File: src/rtl/snow64_ext_mem_ctrl.sv
// Bridges the CPU external data-access port to Snow64MainMem: one request at a time,
// issued to memory, waited out for the read latency, and answered with a one-cycle valid pulse.
module snow64_ext_mem_ctrl #(
    parameter int ADDR_WIDTH     = 59,
    parameter int DATA_WIDTH     = 256,
    parameter int MEM_RD_LATENCY = 1
) (
    input  logic                  clk,
    input  logic                  rst,
    input  logic                  in_cpu_req,
    input  logic                  in_cpu_access_type,
    input  logic [ADDR_WIDTH-1:0] in_cpu_addr,
    input  logic [DATA_WIDTH-1:0] in_cpu_data,
    output logic                  out_cpu_valid,
    output logic [DATA_WIDTH-1:0] out_cpu_data,
    output logic                  out_cpu_busy,
    output logic                  out_overrun,
    output logic [15:0]           out_txn_count,
    output logic                  out_mem_req_wr,
    output logic [ADDR_WIDTH-1:0] out_mem_addr,
    output logic [DATA_WIDTH-1:0] out_mem_data,
    input  logic [DATA_WIDTH-1:0] in_mem_data
);

    if ((MEM_RD_LATENCY < 1) || (MEM_RD_LATENCY > 15)) begin : g_bad_latency
        $error("snow64_ext_mem_ctrl: MEM_RD_LATENCY must be in 1..15");
    end

    localparam logic [3:0] LAT_CNT = 4'(MEM_RD_LATENCY);

    typedef enum logic [1:0] {
        ST_IDLE  = 2'd0,
        ST_ISSUE = 2'd1,
        ST_WAIT  = 2'd2,
        ST_RESP  = 2'd3
    } state_t;

    state_t                state_q, state_d;
    logic                  type_q, type_d;
    logic [ADDR_WIDTH-1:0] addr_q, addr_d;
    logic [DATA_WIDTH-1:0] wdata_q, wdata_d;
    logic [3:0]            cnt_q, cnt_d;
    logic                  valid_q, valid_d;
    logic [DATA_WIDTH-1:0] cpu_data_q, cpu_data_d;
    logic                  busy_q, busy_d;
    logic                  overrun_q, overrun_d;
    logic [15:0]           txn_count_q, txn_count_d;
    logic                  mem_wr_q, mem_wr_d;

    // Next-state and next-output computation for the request FSM.
    always_comb begin
        state_d     = state_q;
        type_d      = type_q;
        addr_d      = addr_q;
        wdata_d     = wdata_q;
        cnt_d       = cnt_q;
        valid_d     = 1'b0;
        cpu_data_d  = cpu_data_q;
        overrun_d   = overrun_q;
        txn_count_d = txn_count_q;
        mem_wr_d    = 1'b0;

        case (state_q)
            ST_IDLE: begin
                if (in_cpu_req) begin
                    type_d   = in_cpu_access_type;
                    addr_d   = in_cpu_addr;
                    wdata_d  = in_cpu_data;
                    mem_wr_d = in_cpu_access_type;
                    state_d  = ST_ISSUE;
                end else begin
                    state_d  = ST_IDLE;
                end
            end
            ST_ISSUE: begin
                if (type_q) begin
                    valid_d     = 1'b1;
                    cpu_data_d  = {DATA_WIDTH{1'b0}};
                    txn_count_d = txn_count_q + 16'd1;
                    state_d     = ST_RESP;
                end else begin
                    // Memory registers the address at the end of ISSUE; data shows up
                    // MEM_RD_LATENCY cycles later, so count that many WAIT cycles.
                    cnt_d   = LAT_CNT;
                    state_d = ST_WAIT;
                end
            end
            ST_WAIT: begin
                if (cnt_q == 4'd1) begin
                    cnt_d       = 4'd0;
                    valid_d     = 1'b1;
                    cpu_data_d  = in_mem_data;
                    txn_count_d = txn_count_q + 16'd1;
                    state_d     = ST_RESP;
                end else begin
                    cnt_d = cnt_q - 4'd1;
                end
            end
            ST_RESP: begin
                state_d = ST_IDLE;
            end
            default: begin
                state_d = ST_IDLE;
            end
        endcase

        if ((state_q != ST_IDLE) && in_cpu_req) begin
            overrun_d = 1'b1;
        end else begin
            overrun_d = overrun_q;
        end

        busy_d = (state_d != ST_IDLE);
    end

    // State and output registers; reset wins over any same-cycle request.
    always_ff @(posedge clk) begin
        if (rst) begin
            state_q     <= ST_IDLE;
            type_q      <= 1'b0;
            addr_q      <= {ADDR_WIDTH{1'b0}};
            wdata_q     <= {DATA_WIDTH{1'b0}};
            cnt_q       <= 4'd0;
            valid_q     <= 1'b0;
            cpu_data_q  <= {DATA_WIDTH{1'b0}};
            busy_q      <= 1'b0;
            overrun_q   <= 1'b0;
            txn_count_q <= 16'd0;
            mem_wr_q    <= 1'b0;
        end else begin
            state_q     <= state_d;
            type_q      <= type_d;
            addr_q      <= addr_d;
            wdata_q     <= wdata_d;
            cnt_q       <= cnt_d;
            valid_q     <= valid_d;
            cpu_data_q  <= cpu_data_d;
            busy_q      <= busy_d;
            overrun_q   <= overrun_d;
            txn_count_q <= txn_count_d;
            mem_wr_q    <= mem_wr_d;
        end
    end

    // The write strobe is gated by rst directly so a reset during ISSUE blocks the write.
    assign out_mem_req_wr = mem_wr_q & ~rst;
    assign out_mem_addr   = addr_q;
    assign out_mem_data   = wdata_q;
    assign out_cpu_valid  = valid_q;
    assign out_cpu_data   = cpu_data_q;
    assign out_cpu_busy   = busy_q;
    assign out_overrun    = overrun_q;
    assign out_txn_count  = txn_count_q;

endmodule

File: config.mk
export PLATFORM = asap7
export DESIGN_NAME = snow64_ext_mem_ctrl
export DESIGN_NICKNAME = d
export VERILOG_FILES = /design/src/rtl/snow64_ext_mem_ctrl.sv
export SDC_FILE = /design/constraint.sdc
export NUM_CORES = 1
export LEC_CHECK = 0
export BUFFER_PORTS_ARGS = -buffer_cell BUFx2_ASAP7_75t_R
export CAP_MARGIN = 20
export CORE_AREA = 1 1 38.8 39
export CORNER = TC
export CTS_BUF_LIST = BUFx4_ASAP7_75t_R
export DETAILED_ROUTE_END_ITERATION = 16
export DIE_AREA = 0 0 39.8 40
export PLACE_DENSITY = 0.52
export SETUP_SLACK_MARGIN = 50.0
export SLEW_MARGIN = 40
export SYNTH_ARGS = -nofsm -noshare
export SYNTH_HDL_FRONTEND = slang
export SYNTH_SLANG_ARGS = --single-unit
File: constraint.sdc
# times in ps, capacitances in fF
create_clock -name clk -period 350 [get_ports clk]
set_input_delay 70 -clock clk [delete_from_list [all_inputs] [get_ports clk]]
set_output_delay 70 -clock clk [all_outputs]
set_load 2 [all_outputs]
## After elaboration in Yosys (flattened, before gate mapping)

Index checks and enable logic that the tools add are counted.

| word-level totals | value |
|---|---|
| flip-flop bits (word level) | 598 |
| input bits | 575 |
| word-level logic and storage cells | 49 |

| operators by class | value |
|---|---|
| $add $sub $neg | 2 |
| bitwise gates (word level) | 4 |
| mux-type cells | 16 |
| reduce and logical (&&, ||, !) cells | 9 |
| eq/ne operators | 7 |

Operators with widths:

| cell | number |
|---|---|
| 2-to-1 mux 256 bit | 2 |
| case mux 256 bit (2 select lines) | 1 |
| 2-to-1 mux 16 bit | 2 |
| case mux 16 bit (2 select lines) | 1 |
| adder 16 x 1 -> 16 bit (second input constant) | 1 |
| 2-to-1 mux 4 bit | 2 |
| case mux 2 bit (4 select lines) | 1 |
| case mux 4 bit (2 select lines) | 1 |
| != test 2 bit (second input constant) | 3 |
| nonzero test 2 bit | 3 |
| equality test 2 bit (second input constant) | 2 |
| equality test 4 x 1 -> 1 bit (second input constant) | 1 |
| 2-to-1 mux 1 bit | 4 |
| AND reduction 2 bit | 2 |
| subtractor 4 x 1 -> 4 bit (second input constant) | 1 |
| NOT 1 bit | 3 |
| AND reduction 3 bit | 1 |
| OR reduction 3 bit | 1 |
| equality test 2 x 1 -> 1 bit (second input constant) | 1 |
| zero test 2 bit | 1 |
| 2-to-1 mux 2 bit | 1 |
| case mux 1 bit (2 select lines) | 1 |
| bitwise AND 1 bit | 1 |
| logical AND 1 bit | 1 |

## Depth between registers and ports, before layout

Gate-level depths: netlist of run 1.

| depth | value |
|---|---|
| depth in word-level cells | 4 |
| depth in mapped cells | 7 |
| depth with buffers taken out | 5 |

## Worst setup path before layout of run 1

Ideal clock, no wire load.

| timing | value |
|---|---|
| path kind | register to register |
| start | register state_q[0] |
| end | register cpu_data_q[215], in the netlist out_cpu_data[215] |
| setup slack | 67.7 ps |
| setup time | 20.3 ps |
| stages on the path, launching flop included | 8 |
| data arrival time | 262.0 ps |
| cell sequence | DFFHQNx1 > INVx4 > OR5x1 > NAND2x1 > AND2x4 > BUFx12f > BUFx6f > AO32x2 |

| between the ends | value |
|---|---|
| cells in the longest elaborated chain, start to end | 3 |

Ends and longest elaborated chain:

| what | line | RTL |
|---|---|---|
| start, declared | 38 | `state_t state_q, state_d;` |
| start signal, assigned | 131 | `state_q <= state_d;` |
| equality test 2 bit / equality test 2 x 1 -> 1 bit (equally long branches) | 63 | `case (state_q)` |
| != test 2 bit (no source line) / nonzero test 2 bit (equally long branches) | n/a |  |
| AND reduction 3 bit (no source line) | n/a |  |
| end signal, assigned | 125 | `cpu_data_q <= {DATA_WIDTH{1'b0}};` |
| end signal, assigned | 137 | `cpu_data_q <= cpu_data_d;` |
| end, declared | 44 | `logic [DATA_WIDTH-1:0] cpu_data_q, cpu_data_d;` |

Parallel ways exist; a longest one is shown, timed or not.
A chain may end at the register's enable or synchronous reset.

## Final worst setup path of run 1

| timing | value |
|---|---|
| start | register state_q[0] |
| end | register cpu_data_q[44], in the netlist out_cpu_data[44] |

Same word-level chain as after synthesis.

==> results of run 1 <==
[worst min-delay path by stage]
stage / end / slack (ps) / depth (start not counted)
after floorplan: out_overrun$_SDFFE_PP0P_ / 52 / 1
after global placement: out_overrun$_SDFFE_PP0P_ / 54 / 1
after detailed placement: out_overrun$_SDFFE_PP0P_ / 55 / 1
after CTS: out_cpu_data[210]$_SDFFE_PP0P_ / -46 / 2
after global routing: out_cpu_data[20]$_SDFFE_PP0P_ / -12 / 4
final: out_cpu_data[135]$_SDFFE_PP0P_ / 6 / 4
[registers in the layout, summed over array words and instances (netlist names)]
name,count
cnt_q,4
mem_wr_q,1
out_cpu_busy,1
out_cpu_data,256
out_cpu_valid,1
out_mem_addr,59
out_mem_data,256
out_overrun,1
out_txn_count,16
state_q,2
type_q,1
[synth_stat cells]
library cell  instances
OAI21x1               6
AOI211x1              1
NOR2x1                4
AND4x1                1
AO32x2               20
BUFx2               127
AND3x2                1
OR2x2                 5
INVx1               597
AND3x1                9
AO22x1              315
NAND2x1               5
AO21x2                1
XNOR2x2               9
AND2x2               11
BUFx6f               23
BUFx12f               3
AOI21x1               2
BUFx3                 6
AND2x4                1
OR5x1                 2
AO21x1               16
OR3x1                 9
OA211x2               3
OR4x1                 9
OA21x2                1
INVx4                 1
AO32x1              236
DFFHQNx1            598
[cells in the final DEF, fill, tap and decap left out, drive strengths merged]
master   instances
AOI211           1
OAI21            6
AND2            13
NAND2            5
AND4             1
OR5              2
AOI21            2
CKINVDC          5
OR2              5
OR3              9
INV            614
DFFHQN         598
AND3            10
BUF           3106
AO22           315
XNOR2            9
AO32           256
AO21            17
NOR2             4
OR4              9
OA211            3
OA21             1
[what timing repair did]
action | CTS | global route
pin swaps | 0 | 14
cloned | 0 | 24
endpoints found under the hold margin | 585 | 513
setup buffers | 24 | 57
hold buffers | 729 | 891
setup endpoints to repair | 330 | 897
resized for setup | 140 | 494
[metal layers]
| layer | GRT usage (%) | vias to the layer above | part of all wire (%) |
|---|---|---|---|
| M7 | 0 | - | 0.035 |
| M6 | 0 | 2 | 0 |
| M5 | 4.383 | 4 | 6.2 |
| M4 | 7.093 | 740 | 18 |
| M3 | 15.96 | 3301 | 44 |
| M2 | 17.73 | 17600 | 32 |
| M1 | - | 12640 | - |
[cell type report]
class	count	share of cell area (%)
timing repair buffer	2938	42.58
sequential	598	32.03
multi-input combinational	668	14.98
inverter	598	4.908
clock buffer	168	3.149
tap	351	1.880
clock inverter	21	0.4793
[report_power, final]
group / switching [mW] / internal, mW
Combinational: 0.434 / 0.564
Clock: 0.799 / 0.868
Sequential: 0.0309 / 2.16
Total: 1.26 / 3.60
[kinds of logic after synthesis]
kind of cell | count (synthesis) | share of synthesized area, %
simple gates | 57 | 1.780
xor+xnor | 9 | 0.4880
buf+inv | 757 | 13.57
compound gates | 601 | 25.21
flops | 598 | 58.96
[critical path, cell delays in order, from the launching register on]
cell	delay, ps
DFFHQNx1	65
INVx4	12
OR5x1	60
BUFx6f	26
AND3x2	24
BUFx4	39
BUFx12f	28
AO32x2	51
==> impl_metrics.json, run 1 <==
{
  "fmax_mhz": 3019,
  "die_y_um": 40,
  "wl_m3_um": 6159,
  "startpoint_type": "flip-flop",
  "crit_type": "flip-flop to flip-flop",
  "finalCritPeriodShare_pct": 94.65,
  "grt-ovfl-total": 0,
  "vias": 34290,
  "power.leakage_nw": 539.6,
  "crit_end": "out_cpu_data[44]$_SDFFE_PP0P_",
  "powerDensity_nw_per_um2": 8927,
  "dp.cells": 3428,
  "hold_viol": 0,
  "worstMarginPinSlew_ps": 151.5,
  "fin_nets": 5487,
  "synthesis.nets": 2597,
  "place_worst_setup_slack_ps": 20.79,
  "period_needed_ps": 331.3,
  "slew_violations": 0,
  "cts_buffer_depth": 3,
  "m2_length_um": 4484,
  "ios": 1166,
  "clockRootBuffer": "BUFx4",
  "ys_seq_area_share_pct": 58.96,
  "critPathLaunch": "state_q[0]$_SDFF_PP0_",
  "post-synth-top-area-fraction_pct": 58.96,
  "row_count": 140,
  "wirelength_um": 14130,
  "synth_area_leaders": "DFFHQNx1 (59%), AO22x1 (14%), AO32x1 (9.3%), INVx1 (8.8%), BUFx2 (3.1%)",
  "final-setup-viol-count": 0,
  "first_global_vias": 25640,
  "seq_area_sq_um": 174.4,
  "worstHoldStart": "in_mem_data[135]",
  "n_antenna_cell": 0,
  "fin_hold_ws_ps": 5.978,
  "drive_gt1_share_pct": 64.52,
  "htreeDepth": 3,
  "finClkSkew_ps": 11.43,
  "design_area_sq_um": 544.5,
  "wl_m4_um": 2608,
  "grt_usage_pct": 9.052,
  "crit_required_ps": 464,
  "power_mw": 4.860,
  "outcome": "complete, no violations",
  "ant_nets": 0,
  "place_area_sq_um": 382.5,
  "portBuffers": 1165,
  "cts.sinks": 598,
  "fin_setup_tns_ps": 0,
  "drv_cap": 0,
  "cts_tree": "built",
  "dp_hpwl_um": 9861,
  "hold_class": "input port to flip-flop",
  "setup_ws_ps": 18.74,
  "ir_worst_vdd_uv": 4271,
  "grt_first_pass_wirelength_um": 17140,
  "drc": 0,
  "synth.avg_cell_area_sq_um": 0.1463,
  "critPathMaxFanout": 61,
  "n_fill_cell": 5997,
  "timing.rr.end": "out_cpu_data[44]$_SDFFE_PP0P_",
  "synth.distinct_cells": 29,
  "yosysWarnings": 1,
  "yosys.area.top_type": "DFFHQNx1",
  "end_kind": "flip-flop",
  "clock_latency_ps": 122,
  "synthToLayoutAreaGrowth_pct": 84.10,
  "finalNonFillerCells": 5342,
  "arrival_ps": 445,
  "rr_startpoint": "state_q[0]$_SDFF_PP0_",
  "syn_inst": 2022,
  "dr.pass1.iters": 4,
  "coreArea_sq_um": 1427,
  "multiInputGateArea_sq_um": 81.58,
  "syn_area_sq_um": 295.8,
  "grt_max_degree": 76,
  "wire_per_inst_um": 2.645,
  "clk_pin_slew_ps": 18,
  "gp_congestion": 0.6159,
  "dieWidth_um": 39.80,
  "r2r_slack_ps": 19,
  "slew_headroom_pct": 52.67,
  "cts_buffers": 108,
  "drt_iter0_drc": 604,
  "die_area_sq_um": 1592,
  "ys_seq_elements": 598,
  "post_drt_via_cell_ratio": 6.418,
  "start_util_pct": 20.73,
  "rsz0062_at_grt": "true",
  "finish.utilization_pct": 38.16,
  "ff2ff_path_depth": 7
}
Power figures use the tool's default switching activity.
==> run 2: changes to the inputs <==
CORE_AREA = 1 1 39.1 39.3   (was 1 1 38.8 39)
DIE_AREA = 0 0 40.1 40.3   (was 0 0 39.8 40)
PLACE_DENSITY = 0.53   (was 0.52)
clock period = 270 ps   (was 350 ps; I/O delays follow)
==> impl_metrics.json, run 2 (same netlist as run 1, synthesis figures left out) <==
{
  "clock_latency_ps": 121,
  "cts_tree": "built",
  "max_stage_delay_ps": 66,
  "finClkSkew_ps": 11.99,
  "first_global_vias": 26730,
  "vias": 33300,
  "startpoint_type": "flip-flop",
  "swShare_pct": 26.55,
  "clk_pin_slew_ps": 19,
  "critical_path.cell_chain": "INVx4 -> OR5x1 -> AND3x2 -> BUFx10 -> BUFx3 -> BUFx16f -> AO32x2",
  "finalCritPeriodShare_pct": 113.2,
  "cts.sinks": 598,
  "gp_congestion": 0.6110,
  "worstMarginPinSlew_ps": 94.10,
  "power_frac_clock_pct": 34.4,
  "ios": 1166,
  "place_area_sq_um": 387.1,
  "critPathMaxFanout": 15,
  "mostFrequentLayoutCells": "BUFx2 (2767), DFFHQNx1 (597), INVx1 (579)",
  "die_area_sq_um": 1616,
  "crit_required_ps": 386,
  "wl_m3_um": 5760,
  "critical_path.top_delay_family": "buffers and inverters",
  "die_y_um": 40.30,
  "m2_length_um": 4182,
  "switchingPower_mw": 1.640,
  "violations": "negative hold slack, negative setup slack",
  "p_comb_share_pct": 19.6,
  "power_mw": 6.179,
  "wl_m4_um": 2695,
  "cts_buffers": 109,
  "hold_class": "input port to flip-flop",
  "end_kind": "flip-flop",
  "setup_ws_ps": -35.60,
  "ir_worst_vdd_uv": 6608,
  "slew_violations": 0,
  "worst-path-buf-inv": 4,
  "grt_first_pass_wirelength_um": 17250,
  "wire_per_inst_um": 2.583,
  "wirelength_um": 13740,
  "final_common_cell": "BUFx2",
  "dp_hpwl_um": 9627,
  "final-setup-viol-count": 566,
  "power.leakage_nw": 505.2,
  "hold_viol": 329,
  "worstHoldStart": "in_cpu_data[166]",
  "drv_cap": 0,
  "design_area_sq_um": 534.5,
  "power.share.sequential_pct": 46.0,
  "powerDensity_nw_per_um2": 11560,
  "portBuffers": 1165,
  "fin_nets": 5464,
  "n_fill_cell": 6173,
  "grt-ovfl-total": 0,
  "outcome": "complete, but fails checks",
  "post_drt_via_cell_ratio": 6.259,
  "n_antenna_cell": 0,
  "p_int_mw": 4.538,
  "clockRootBuffer": "BUFx4",
  "dieWidth_um": 40.10,
  "drt_iter0_drc": 537,
  "rsz0062_at_grt": "true",
  "fin_hold_ws_ps": -14.47,
  "whs_path_depth": 4,
  "cts_buffer_depth": 3,
  "synthToLayoutAreaGrowth_pct": 80.72,
  "timing.rr.end": "out_cpu_data[44]$_SDFFE_PP0P_",
  "ant_nets": 0,
  "arrival_ps": 422,
  "grt_usage_pct": 8.926,
  "drive_gt1_share_pct": 63.98,
  "period_needed_ps": 305.6,
  "start_util_pct": 20.41,
  "htreeDepth": 3,
  "r2r_slack_ps": -36,
  "crit_type": "flip-flop to flip-flop",
  "coreArea_sq_um": 1449,
  "drc": 0,
  "min_delay_worst_endpoint": "out_mem_data[166]$_SDFFE_PP0P_",
  "row_count": 141,
  "grt_max_degree": 60,
  "rr_startpoint": "state_q[0]$_SDFF_PP0_",
  "dr.pass1.iters": 4,
  "slew_headroom_pct": 70.60,
  "slowest_stage": "DFFHQNx2",
  "fmax_mhz": 3272,
  "ff2ff_path_depth": 7
}
[run 2: how the worst max path moves through the flow]
stage                              startpoint                        endpoint  slack, ps  cells after the start
2_1_floorplan           cnt_q[1]$_SDFFE_PP0P_  out_cpu_data[216]$_SDFFE_PP0P_        0.3                      7
3_3_place_gp            cnt_q[2]$_SDFFE_PP0P_   out_cpu_data[39]$_SDFFE_PP0P_        -32                      6
3_5_place_dp            cnt_q[2]$_SDFFE_PP0P_   out_cpu_data[43]$_SDFFE_PP0P_        -32                      6
4_1_cts        out_txn_count[14]$_SDFFE_PP0P_               out_txn_count[14]        -31                      2
5_1_grt                 state_q[0]$_SDFF_PP0_  out_cpu_data[217]$_SDFFE_PP0P_        -43                      7
6_report                state_q[0]$_SDFF_PP0_   out_cpu_data[44]$_SDFFE_PP0P_        -36                      7
[run 2: power by group through the flow]
| stage | combinational [mW] | clock [mW] | sequential (mW) |
|---|---|---|---|
| final | 1.21 | 2.13 | 2.84 |
| after global routing | 1.26 | 2.26 | 2.84 |
| after CTS | 0.963 | 2.15 | 2.84 |
| after detailed placement | 0.750 | 0 | 2.94 |
| after global placement | 0.751 | 0 | 2.94 |
| after floorplan | 0.382 | 0 | 2.93 |
[run 2: worst register-to-register path: cells and delay by family, from the launching register on]
family / cells / stage delay (ps)
buf+inv: 4 / 106
flops: 1 / 66
simple gates: 2 / 93
compound gates: 1 / 36
[run 2: what timing repair did]
action | in CTS | in global routing
hold buffers | 739 | 887
setup buffers | 21 | 5
resized for setup | 94 | 11
setup endpoints to repair | 1186 | 1186
hold endpoints to repair | 587 | 586
cloned | 12 | 4
pin swaps | 45 | 3
[run 2: metrics by stage]
stage               setup WS [ps]  setup TNS (ps)  utilization (%)  instances
floorplan                  0.3096               0                -       2022
global placement           -32.43           -7715            26.71       3463
detailed placement         -32.18           -7714            26.71       3463
CTS                        -31.20          -13382            32.28       4424
global route               -43.10          -25624            36.88       5320
finish                     -35.60           -8799            36.88       5320
[run 2: per-layer routing]
layer / vias up / global-route usage (%) / part of all wire [%]
M7: - / 0 / 0.015
M6: 10 / 0 / 0.0073
M5: 20 / 5.690 / 8.0
M2: 16950 / 16.88 / 30
M3: 2904 / 14.49 / 42
M1: 12600 / - / -
M4: 813 / 7.937 / 20
[run 2: layout make-up]
cell class | count | area [sq um] | share of cell area [%]
Inverter | 598 | 26.49 | 4.957
Tap cell | 353 | 10.29 | 1.926
Clock buffer | 156 | 15.92 | 2.979
Timing Repair Buffer | 2914 | 222.6 | 41.65
Sequential cell | 598 | 174.4 | 32.63
Clock inverter | 33 | 3.266 | 0.6111
Multi-Input combinational cell | 668 | 81.50 | 15.25
